`src/rtl/e_check_nxn.sv`:
```
// e_check_nxn: error-matrix checker. Consumes one matrix column per cycle
// and flags every element whose magnitude exceeds the tolerance. It reports
// the error count, row/column masks and the first-error coordinates.

module e_check_nxn #(
    parameter int          arraySize = 4,
    parameter int          zBits     = 8,
    parameter int unsigned tol       = 0
) (
    input  logic                                         clk,
    input  logic                                         rst,
    input  logic                                         check_start,
    input  logic [zBits-1:0]                             e_0_in,
    input  logic [zBits-1:0]                             e_1_in,
    input  logic [zBits-1:0]                             e_2_in,
    input  logic [zBits-1:0]                             e_3_in,
    output logic                                         busy,
    output logic                                         done,
    output logic                                         err_flag,
    output logic [$clog2(arraySize*arraySize+1)-1:0]     err_count,
    output logic [$clog2(arraySize)-1:0]                 first_row,
    output logic [$clog2(arraySize)-1:0]                 first_col,
    output logic [arraySize-1:0]                         row_mask,
    output logic [arraySize-1:0]                         col_mask
);

    localparam int CW = $clog2(arraySize*arraySize+1);
    localparam int IW = $clog2(arraySize);
    localparam logic [zBits:0] TOL = (zBits+1)'(tol);

    typedef enum logic [1:0] {IDLE, SCAN, DONE} state_t;

    state_t                 r_state;
    state_t                 w_stateNext;
    logic [IW-1:0]          r_colCnt;

    logic [CW-1:0]          r_accCount;
    logic [arraySize-1:0]   r_accRowMask;
    logic [arraySize-1:0]   r_accColMask;
    logic                   r_accFound;
    logic [IW-1:0]          r_accFirstRow;
    logic [IW-1:0]          r_accFirstCol;

    logic [zBits-1:0]       w_rowData [arraySize];
    logic [zBits:0]         w_ext     [arraySize];
    logic [zBits:0]         w_mag     [arraySize];
    logic [arraySize-1:0]   w_flag;

    logic                   w_sample;
    logic                   w_lastCol;
    logic [IW-1:0]          w_colIdx;
    logic [CW-1:0]          w_countNext;
    logic [arraySize-1:0]   w_rowMaskNext;
    logic [arraySize-1:0]   w_colMaskNext;
    logic                   w_foundNext;
    logic [IW-1:0]          w_firstRowNext;
    logic [IW-1:0]          w_firstColNext;

    assign w_rowData[0] = e_0_in;
    assign w_rowData[1] = e_1_in;
    assign w_rowData[2] = e_2_in;
    assign w_rowData[3] = e_3_in;

    // Magnitude is formed one bit wider so the most negative value does not wrap
    for (genvar k = 0; k < arraySize; k++) begin : g_row
        assign w_ext[k]  = {w_rowData[k][zBits-1], w_rowData[k]};
        assign w_mag[k]  = w_ext[k][zBits] ? (~w_ext[k] + 1'b1) : w_ext[k];
        assign w_flag[k] = (w_mag[k] > TOL);
    end

    assign w_sample  = ((r_state == IDLE) && check_start) || (r_state == SCAN);
    assign w_lastCol = (r_state == SCAN) && (r_colCnt == IW'(arraySize-1));
    assign w_colIdx  = (r_state == SCAN) ? r_colCnt : '0;

    // Fold the current column into the accumulators; a new check starts from zero
    always_comb begin
        logic [CW-1:0]        baseCount;
        logic [arraySize-1:0] baseRowMask;
        logic [arraySize-1:0] baseColMask;
        logic                 baseFound;
        baseCount   = (r_state == SCAN) ? r_accCount    : '0;
        baseRowMask = (r_state == SCAN) ? r_accRowMask  : '0;
        baseColMask = (r_state == SCAN) ? r_accColMask  : '0;
        baseFound   = (r_state == SCAN) ? r_accFound    : 1'b0;
        w_firstRowNext = (r_state == SCAN) ? r_accFirstRow : '0;
        w_firstColNext = (r_state == SCAN) ? r_accFirstCol : '0;
        w_countNext = baseCount;
        for (int k = 0; k < arraySize; k++) begin
            w_countNext = w_countNext + CW'(w_flag[k]);
        end
        w_rowMaskNext = baseRowMask | w_flag;
        w_colMaskNext = baseColMask;
        if (|w_flag) begin
            w_colMaskNext[w_colIdx] = 1'b1;
        end
        w_foundNext = baseFound | (|w_flag);
        if (!baseFound && (|w_flag)) begin
            w_firstColNext = w_colIdx;
            for (int k = arraySize-1; k >= 0; k--) begin
                if (w_flag[k]) begin
                    w_firstRowNext = IW'(k);
                end
            end
        end
    end

    // Next-state decode: start on a pulse in IDLE, leave SCAN after the last column
    always_comb begin
        w_stateNext = r_state;
        case (r_state)
            IDLE:    if (check_start) w_stateNext = SCAN;
            SCAN:    if (w_lastCol)   w_stateNext = DONE;
            DONE:    w_stateNext = IDLE;
            default: w_stateNext = IDLE;
        endcase
    end

    // State register
    always_ff @(posedge clk) begin
        if (rst) begin
            r_state <= IDLE;
        end else begin
            r_state <= w_stateNext;
        end
    end

    // Column counter and accumulators advance on every sampled column
    always_ff @(posedge clk) begin
        if (rst) begin
            r_colCnt      <= '0;
            r_accCount    <= '0;
            r_accRowMask  <= '0;
            r_accColMask  <= '0;
            r_accFound    <= 1'b0;
            r_accFirstRow <= '0;
            r_accFirstCol <= '0;
        end else if (w_sample) begin
            r_colCnt      <= (r_state == IDLE) ? IW'(1) : r_colCnt + 1'b1;
            r_accCount    <= w_countNext;
            r_accRowMask  <= w_rowMaskNext;
            r_accColMask  <= w_colMaskNext;
            r_accFound    <= w_foundNext;
            r_accFirstRow <= w_firstRowNext;
            r_accFirstCol <= w_firstColNext;
        end
    end

    // Registered outputs; results include the last column and hold until the next DONE
    always_ff @(posedge clk) begin
        if (rst) begin
            busy      <= 1'b0;
            done      <= 1'b0;
            err_flag  <= 1'b0;
            err_count <= '0;
            first_row <= '0;
            first_col <= '0;
            row_mask  <= '0;
            col_mask  <= '0;
        end else begin
            busy <= (w_stateNext != IDLE);
            done <= w_lastCol;
            if (w_lastCol) begin
                err_flag  <= w_foundNext;
                err_count <= w_countNext;
                first_row <= w_firstRowNext;
                first_col <= w_firstColNext;
                row_mask  <= w_rowMaskNext;
                col_mask  <= w_colMaskNext;
            end
        end
    end

endmodule

```
`config.mk`:
```
export PLATFORM = asap7
export DESIGN_NAME = e_check_nxn
export DESIGN_NICKNAME = d
export VERILOG_FILES = /design/src/rtl/e_check_nxn.sv
export SDC_FILE = /design/constraint.sdc
export NUM_CORES = 1
export LEC_CHECK = 0
export BUFFER_PORTS_ARGS = -buffer_cell BUFx2_ASAP7_75t_R
export CAP_MARGIN = 20
export CORE_ASPECT_RATIO = 1.75
export CORE_UTILIZATION = 30
export CORNER = TC
export DETAILED_ROUTE_END_ITERATION = 16
export HOLD_SLACK_MARGIN = 8.0
export PLACE_DENSITY = 0.62
export SLEW_MARGIN = 40
export SYNTH_ARGS = -nofsm -noshare
export SYNTH_HDL_FRONTEND = slang
export SYNTH_SLANG_ARGS = --single-unit
```
`constraint.sdc`:
```
# times in ps, capacitances in fF
create_clock -name clk -period 380 [get_ports clk]
set_clock_uncertainty 20 [all_clocks]
set_input_delay 19 -clock clk [delete_from_list [all_inputs] [get_ports clk]]
set_output_delay 19 -clock clk [all_outputs]
set_load 1 [all_outputs]
```
==> impl_metrics.ini, run 1 <==
[routing]
drt_iter0_drc = 28
wl_m3_um = 356
dr_wl_m4_um = 48
wl_m2_um = 227
detail-route-antenna-nets = 0
totalWireLength_um = 664
routed-via-count = 2277
wl_per_cell_um = 1.690
drc_errors = 0
firstDrtPassIters = 2
via_per_inst = 5.794

[placed_design]
dp_hpwl_um = 514.6
gp_congestion = 0.5266
pre_cts_slack_ps = 4.946
numPortBuffers = 54
dpl.cell_count = 380

[critical_path]
start_kind = register
crit_arrival_ps = 352
ff2ff_path_depth = 7
reg2reg_from = r_state[1]$_SDFF_PP0_
crit_fanout = 8
worstSetupEndpointType = register
path_class = register to register
reg2reg_to = err_count[1]$_SDFFE_PP0P_
regToRegSetupSlack_ps = 61
cp-startpoint = r_state[1]$_SDFF_PP0_
crit_end = err_count[1]$_SDFFE_PP0P_
crit_required_ps = 414

[outcome]
status = complete, no violations

[cts]
cts.sinks = 41
cts_root_buffer = BUFx4
cts_buffers = 5
clkSlewWorstSetupHoldPaths_ps = 25
cts_tree = done
cts.path.max_buffers = 2
clkLatencyLatePin_ps = 57
cts_setup_buffers = 0
htreeDepth = 2

[sta]
final_max_slew_viol_count = 0
fmax_ghz = 3.139
worstMarginPinSlew_ps = 132.4
finalHoldViolations = 0
period_needed_ps = 318.6
setup_ws_ps = 61.44
final.setup.tns_ps = 0
post-route-period-util_pct = 83.83
grt_setup_unrepaired = no
finalSetupViolCount = 0
max-slew-margin-rel_pct = 58.61

[pwr]
p_sw_share_pct = 24.68
p_sw_mw = 0.06380
p_leak_nw = 34.13
clockPowerShare_pct = 33.5
fin_total_pwr_mw = 0.2585
max-vdd-ir-drop_uv = 1943
power_density_nw_per_um2 = 6794
combinationalPowerShare_pct = 13.7
internal_power_mw = 0.1947
pwr-share-seq_pct = 52.8

[job]
timing.max_cap.violations = 0

[finish]
synthToLayoutAreaGrowth_pct = 25.84
layout_commonest_cell = BUFx2
final_cell_mix = BUFx2, DFFHQNx1, INVx1
antenna_cells = 0
fin_util_pct = 38.84
fin_nets = 334
drive_gt1_share_pct = 45.12
final_cells = 393

[synth]
postSynthCellCount = 234
synth_area_um2 = 30.24
syn-num-nets = 272
avgSynthCellArea_um2 = 0.1292
synth_cell_types = 31
ys_seq_area_share_pct = 39.54
ys_warn_count = 1
ys_ff_latch = 41

[floorplan]
core.rowCount = 48
coreArea_um2 = 97.98
dieArea_um2 = 146.5
start_util_pct = 30.86
io_pins = 55
fp.dieW_um = 9.589
die_h_um = 15.28

[min_path]
hp-class = input port to register

[grt]
grt_pass1_wl_um = 1080
grt_use_total_pct = 5.953
overflow = 0
grt_start_max_net_pins = 19
grt_pass1_vias = 2277
cell families after synthesis:
group / Yosys count / synth area share (%)
AOI/OAI and AO/OA: 65 / 26.62
xor gates and xnor gates: 2 / 1.061
adders and majority gates: 4 / 2.459
buffers and inverters: 54 / 9.691
DFF: 41 / 39.54
and+or+nand+nor: 68 / 20.64
layout make-up:
class,instances,area (um2)
fillers,495,59.92
multi-input cells,139,15.35
flip-flops and latches,41,11.96
repair buffers,68,5.088
well taps,96,2.799
inverters,41,1.910
clock buffers,8,0.9477
worst max-delay path, cell delays in order, from the launching register on:
cell and delay [ps]:
DFFHQNx1 64, INVx3 19, OR3x1 38, FAx1 24, INVx1 21, FAx1 63
OR2x2 30, OA211x2 35
timing repair:
| action | in CTS | in global routing |
|---|---|---|
| hold buffers | 5 | 0 |
| hold endpoints to repair | 13 | 0 |
| resized for setup | 0 | 0 |
per-layer routing:
metal,vias to the layer above,part of all wire [%],GRT usage (%)
M5,0,4.5,2.752
M4,27,7.2,1.983
M1,927,-,-
M6,0,0,0
M7,-,0,0
M3,115,54,13.00
M2,1208,34,11.09
flip-flops by register name (all words and copies together), names as in the netlist, 2 cells and up:
signal	cells
first_col	2
r_colCnt	2
err_count	5
r_accRowMask	4
r_accFirstCol	2
r_accCount	5
r_state	2
first_row	2
col_mask	4
row_mask	4
r_accFirstRow	2
r_accColMask	4
power by group through the flow:
stage          logic (mW)  clock network, mW  registers, mW
3_3_place_gp       0.0342                  0          0.142
5_1_grt            0.0372             0.0915          0.137
2_1_floorplan      0.0255                  0          0.141
3_5_place_dp       0.0345                  0          0.142
4_1_cts            0.0355             0.0883          0.137
6_report           0.0354             0.0865          0.137
Yosys cell counts:
| cell | n | area [um2] |
|---|---|---|
| OR4x1 | 11 | 1.123 |
| XNOR2x2 | 2 | 0.3208 |
| INVx2 | 6 | 0.3499 |
| AO21x1 | 4 | 0.3499 |
| AOI21x1 | 4 | 0.4666 |
| INVx1 | 34 | 1.487 |
| OR2x2 | 10 | 0.8748 |
| AND3x1 | 11 | 0.9623 |
| AND4x2 | 1 | 0.1166 |
| BUFx2 | 10 | 0.7290 |
| OAI22x1 | 4 | 0.5832 |
| OR3x1 | 8 | 0.6998 |
| DFFHQNx1 | 41 | 11.96 |
| BUFx3 | 2 | 0.1750 |
| AO22x1 | 4 | 0.5249 |
| INVx3 | 1 | 0.07290 |
| BUFx4f | 1 | 0.1166 |
| NOR3x1 | 1 | 0.1604 |
| AND4x1 | 2 | 0.2041 |
| OAI21x1 | 4 | 0.4666 |
| OA31x2 | 1 | 0.2187 |
| NAND2x1 | 9 | 0.7873 |
| OA21x2 | 13 | 1.327 |
| AOI211x1 | 7 | 1.225 |
| AO32x1 | 5 | 0.5832 |
| MAJx2 | 1 | 0.1312 |
| AND2x2 | 7 | 0.6124 |
| AO221x1 | 3 | 0.4374 |
| OA211x2 | 16 | 1.866 |
| NOR2x1 | 8 | 0.6998 |
| FAx1 | 3 | 0.6124 |
stage by stage:
step | hold slack [ps] | area, um2
finish | 14.99 | 38.05
global route | 15.43 | 38.05
CTS | 13.81 | 38.05
detailed placement | 32.52 | 36.74
global placement | 32.68 | 36.74
floorplan | -5.307 | 30.24
worst min path at each step:
stage	start	end	slack, ps	depth (start not counted)
global route	e_2_in[1]	r_accRowMask[2]$_SDFFE_PP0P_	15	4
CTS	e_2_in[1]	r_accRowMask[2]$_SDFFE_PP0P_	14	4
detailed placement	first_row[0]$_SDFFE_PP0P_	first_row[0]$_SDFFE_PP0P_	33	1
floorplan	rst	r_colCnt[0]$_SDFFE_PP0P_	-5	1
finish	e_2_in[1]	r_accRowMask[2]$_SDFFE_PP0P_	15	4
global placement	first_row[0]$_SDFFE_PP0P_	first_row[0]$_SDFFE_PP0P_	33	1
Power figures use the tool's default switching activity.
==> run 2, diff against run 1 <==
--- a/config.mk
+++ b/config.mk
@@ -5,6 +5,7 @@
 export SDC_FILE = /design/constraint.sdc
 export NUM_CORES = 1
 export LEC_CHECK = 0
+export ABC_AREA = 1
 export BUFFER_PORTS_ARGS = -buffer_cell BUFx2_ASAP7_75t_R
 export CAP_MARGIN = 20
 export CORE_ASPECT_RATIO = 1.75
@@ -12,7 +13,7 @@
 export CORNER = TC
 export DETAILED_ROUTE_END_ITERATION = 16
 export HOLD_SLACK_MARGIN = 8.0
-export PLACE_DENSITY = 0.62
+export PLACE_DENSITY = 0.64
 export SLEW_MARGIN = 40
 export SYNTH_ARGS = -nofsm -noshare
 export SYNTH_HDL_FRONTEND = slang
==> constraint.sdc (replaced) <==
# times in ps, capacitances in fF
create_clock -name clk -period 280 [get_ports clk]
set_clock_uncertainty 20 [all_clocks]
set_input_delay 14 -clock clk [delete_from_list [all_inputs] [get_ports clk]]
set_output_delay 14 -clock clk [all_outputs]
set_load 1 [all_outputs]
==> impl_metrics.ini, run 2 <==
[floorplan]
fp.dieW_um = 9.766
dieArea_um2 = 152.3
coreArea_um2 = 104.2
start_util_pct = 30.38
io_pins = 55
core.rowCount = 50
die_h_um = 15.59

[synth]
async_flop_share_pct = 0
yosysTopAreaCellShare_pct = 37.75
syn-num-nets = 289
yosys-top-cells-count = INVx1, DFFHQNx1, NAND2x1
postSynthCellCount = 251
synthTopCellsByArea = DFFHQNx1, AOI21x1, NAND2x1, NOR2x1, INVx1
ys_seq_area_share_pct = 37.75
synth_most_common_cell = INVx1
synth_largest_area_cell = DFFHQNx1
avgSynthCellArea_um2 = 0.1262
ys_warn_count = 1
synth_area_um2 = 31.67
ys_ff_latch = 41
ys.flop_type = DFFHQNx1
synth_cell_types = 31

[finish]
final_cell_mix = BUFx2, INVx1, DFFHQNx1
ff_latch_area_um2 = 11.96
fin_nets = 379
drive_gt1_share_pct = 40.76
fin_util_pct = 40.66
layout_commonest_cell = BUFx2
antenna_cells = 0
fillers = 539
top_regs = err_count x5, r_accCount x5
synthToLayoutAreaGrowth_pct = 33.84
multiInputGateArea_um2 = 17.31

[min_path]
hp-class = input port to register

[critical_path]
ff2ff_path_depth = 8
path_class = register to register
reg2reg_from = r_state[0]$_SDFF_PP0_
crit_fanout = 7
cp-startpoint = r_state[0]$_SDFF_PP0_
crit_end = r_accCount[1]$_SDFFE_PP0P_
regToRegSetupSlack_ps = -1
start_kind = register
reg2reg_to = r_accCount[1]$_SDFFE_PP0P_
crit_required_ps = 306
crit_arrival_ps = 307
worstSetupEndpointType = register

[pwr]
p_leak_nw = 37.58
max-vdd-ir-drop_uv = 2555
power_density_nw_per_um2 = 8694
fin_total_pwr_mw = 0.3685

[routing]
drc_errors = 0
totalWireLength_um = 664
routed-via-count = 2310
via_per_inst = 5.238
detail-route-antenna-nets = 0
firstDrtPassIters = 4
drt_iter0_drc = 23
wl_per_cell_um = 1.506

[cts]
cts_root_buffer = BUFx4
cts.path.max_buffers = 2
clkLatencyLatePin_ps = 57
cts_buffers = 5
cts.sinks = 41
clkSlewWorstSetupHoldPaths_ps = 23
cts_tree = done
htreeDepth = 2

[grt]
grt_start_max_net_pins = 23
grt_use_total_pct = 5.683
grt_pass1_wl_um = 1095
grt_pass1_vias = 2376
overflow = 0

[sta]
finalSetupViolCount = 1
finalHoldViolations = 0
fmax_ghz = 3.558
period_needed_ps = 281.0
final.setup.tns_ps = -1.039
grt_setup_unrepaired = yes
max-slew-margin-rel_pct = 73.44
final_max_slew_viol_count = 0
setup_ws_ps = -1.039
post-route-period-util_pct = 100.4
worstMarginPinSlew_ps = 84.99

[job]
timing.max_cap.violations = 0

[outcome]
violations = negative setup slack
status = finished, violations left

[placed_design]
dp_hpwl_um = 543.7
numPortBuffers = 54
gp_congestion = 0.4982
run 2: repair_timing:
action | CTS | global route
gates resized for setup | 2 | 4
gates cloned | 0 | 1
hold buffers | 9 | 0
endpoints found under the setup margin | 6 | 19
endpoints found under the hold margin | 20 | 0
setup buffers | 1 | 4
pin swaps | 3 | 6
run 2: through the flow:
step                worst slack, ps  hold WS (ps)  std cells  instance area, um2
floorplan                    -21.36        -7.024        251               32.19
global placement             -46.34         31.51        419               40.21
detailed placement           -55.16         31.61        419               40.21
CTS                         -0.5029         10.75        436               41.79
global route                 -14.18         13.33        441               42.38
finish                       -1.039         11.01        441               42.38
run 2: how the worst min path moves through the flow:
| stage | startpoint | cells past startpoint | slack, ps | endpoint |
|---|---|---|---|---|
| detailed placement | col_mask[1]$_SDFFE_PP0P_ | 1 | 32 | col_mask[1]$_SDFFE_PP0P_ |
| global placement | col_mask[1]$_SDFFE_PP0P_ | 1 | 32 | col_mask[1]$_SDFFE_PP0P_ |
| CTS | e_2_in[2] | 6 | 11 | err_count[0]$_SDFFE_PP0P_ |
| floorplan | rst | 1 | -7 | busy$_SDFF_PP0_ |
| finish | e_2_in[2] | 6 | 11 | err_count[0]$_SDFFE_PP0P_ |
| global route | e_2_in[2] | 6 | 13 | err_count[0]$_SDFFE_PP0P_ |
run 2: layer usage:
metal | global-route usage (%) | up-vias | routed length [um]
M5 | 3.098 | 0 | 45
M4 | 1.365 | 42 | 35
M3 | 13.30 | 114 | 375
M7 | 0 | - | 0
M2 | 9.636 | 1181 | 207
M1 | - | 973 | -
M6 | 0 | 0 | 0
run 2: worst max-delay path, stage by stage (launching register included):
cell and delay (ps):
DFFHQNx1 57, BUFx3 22, INVx2 8, NAND2x2 25
INVx3 18, NAND2x2 19, FAx1 49, OA21x2 30
OA21x2 21
run 2: cell type report:
cell class                      instances  share of cell area, %
Timing Repair Buffer                   88                  16.68
Clock inverter                          1                 0.1720
Inverter                               50                  5.538
Multi-Input combinational cell        155                  40.83
Sequential cell                        41                  28.21
Tap cell                              100                  6.880
Clock buffer                            6                  1.686
run 2: kinds of logic (layout without fill, tap and decap cells):
group	Yosys count	count (layout)	share of synthesized area, %
fa+ha+maj	3	3	1.934
compound gates	71	71	25.37
buf+inv	56	145	9.530
xor+xnor	4	4	2.026
simple gates	76	77	23.39
flops	41	41	37.75
run 2: power breakdown:
| part | internal [mW] | switching, mW |
|---|---|---|
| clock | 0.0488 | 0.0575 |
| sequential | 0.183 | 0.00510 |
| combinational | 0.0340 | 0.0395 |
| total | 0.266 | 0.102 |
==> run 3, diff against run 2 <==
==> constraint.sdc (replaced) <==
# times in ps, capacitances in fF
create_clock -name clk -period 280 [get_ports clk]
set_clock_uncertainty 20 [all_clocks]
set_input_delay 56 -clock clk [delete_from_list [all_inputs] [get_ports clk]]
set_output_delay 56 -clock clk [all_outputs]
set_load 1 [all_outputs]
==> impl_metrics.ini, run 3 (synthesis results as in run 2) <==
[outcome]
status = finished, violations left
violations = negative setup slack

[placed_design]
place_area_um2 = 40.36
pre_cts_slack_ps = -92.32
gp_congestion = 0.4932
numPortBuffers = 54
dp_hpwl_um = 548.2

[floorplan]
fp.dieW_um = 9.766
core.rowCount = 50
dieArea_um2 = 152.3
die_h_um = 15.59
start_util_pct = 30.38
io_pins = 55
coreArea_um2 = 104.2

[finish]
layout_commonest_cell = INVx1
final_cell_mix = INVx1, DFFHQNx1, BUFx2
top_regs = err_count x5, r_accCount x5
antenna_cells = 0
fin_nets = 370
fillers = 523
fin_area_um2 = 44.25
drive_gt1_share_pct = 42.34
synthToLayoutAreaGrowth_pct = 39.73

[routing]
via_per_inst = 5.222
dr_wl_m4_um = 42
wl_m2_um = 207
drt_iter0_drc = 26
drc_errors = 0
firstDrtPassIters = 3
wl_per_cell_um = 1.559
wl_m3_um = 381
routed-via-count = 2261
detail-route-antenna-nets = 0
totalWireLength_um = 675

[cts]
clkSlewWorstSetupHoldPaths_ps = 28
cts_root_buffer = BUFx4
cts.path.max_buffers = 2
cts_tree = done
cts_hold_buf = 0
cts.sinks = 41
cts_buffers = 5
htreeDepth = 2
clkLatencyLatePin_ps = 59

[sta]
post-route-period-util_pct = 104.7
worstMarginPinSlew_ps = 82.60
finalHoldViolations = 0
final.setup.tns_ps = -37.10
period_needed_ps = 293.2
finalSetupViolCount = 7
fmax_ghz = 3.410
max-slew-margin-rel_pct = 74.19
grt_setup_unrepaired = yes
setup_ws_ps = -13.23
final_max_slew_viol_count = 0

[pwr]
max-vdd-ir-drop_uv = 2281
p_leak_nw = 40.82
combinationalPowerShare_pct = 21.7
internal_power_mw = 0.2619
fin_total_pwr_mw = 0.3716
p_sw_mw = 0.1096
p_sw_share_pct = 29.50
power_density_nw_per_um2 = 8397
clockPowerShare_pct = 27.4
pwr-share-seq_pct = 50.8

[critical_path]
slowest_stage = FAx1
crit_arrival_ps = 319
path_cells = BUFx4f, NOR2x2, NAND2x2, NOR2x2, FAx1, INVx1, FAx1, INVx1, FAx1, OA21x2, OA21x2
worstSetupEndpointType = register
cpPeakStageDelay_ps = 50
crit_top_cell = FAx1
crit_fanout = 2
path_class = input port to register
start_kind = input port
crit_required_ps = 306

[grt]
grt_start_max_net_pins = 23
grt_pass1_wl_um = 1068
overflow = 0
grt_pass1_vias = 2350
grt_use_total_pct = 5.595

[min_path]
hp-class = input port to register

[job]
timing.max_cap.violations = 0
run 3: cell count changes in the layout (fill, tap and decap cells not counted), moves of 6 or more:
cell and delta:
BUFx2 -33, BUFx6f +15, BUFx4f +7, NOR2x1 -6, NOR2x2 +6
run 3: area by class of cell:
class	count	area (um2)	share of cell area (%)
Clock inverter	3	0.2624	0.5931
Timing Repair Buffer	79	8.369	18.91
Sequential cell	41	11.96	27.02
Tap cell	100	2.916	6.590
Multi-Input combinational cell	155	17.89	40.43
Inverter	50	2.347	5.305
Clock buffer	5	0.5103	1.153
run 3: what timing repair did:
item                                    4_1_cts  5_1_grt
cloned                                        0        1
endpoints found under the setup margin       17       30
setup buffers                                 1        3
resized for setup                            65       18
pin swaps                                    25       17
endpoints found under the hold margin         0        0
run 3: power by group through the flow:
stage | Clock (mW) | Sequential [mW] | Combinational (mW)
after global routing | 0.108 | 0.189 | 0.0841
after floorplan | 0 | 0.196 | 0.0481
after global placement | 0 | 0.196 | 0.0679
final | 0.102 | 0.189 | 0.0807
after CTS | 0.105 | 0.189 | 0.0767
after detailed placement | 0 | 0.196 | 0.0684
run 3: worst paths after layout:
kind / start / endpoint / slack [ps] / depth (start not counted)
hold reg to reg: col_mask[1]$_SDFFE_PP0P_ / col_mask[1]$_SDFFE_PP0P_ / 31 / 1
setup / recovery: e_3_in[0] / r_accCount[1]$_SDFFE_PP0P_ / -13 / 11
hold / removal: rst / r_colCnt[0]$_SDFFE_PP0P_ / 22 / 4
setup reg to reg: r_state[1]$_SDFF_PP0_ / r_accCount[1]$_SDFFE_PP0P_ / -9 / 7
run 3: critical path: cells and delay by family:
| family | cells | cell delay (ps) |
|---|---|---|
| fa+ha+maj | 3 | 119 |
| compound gates | 2 | 51 |
| buf+inv | 3 | 51 |
| simple gates | 3 | 39 |
run 3: stage by stage:
stage | std cells | hold WS [ps] | util (%)
floorplan | 251 | 29.51 | -
global placement | 420 | 31.48 | 38.71
detailed placement | 420 | 31.83 | 38.71
CTS | 429 | 21.24 | 41.34
global route | 433 | 23.24 | 42.45
finish | 433 | 22.18 | 42.45
run 3: metal layers:
metal  part of all wire, %  GRT usage (%)
M2                      31          9.011
M3                      56          13.38
M4                     6.2          1.444
M5                     6.5          3.098
M6                       0              0
M7                       0              0
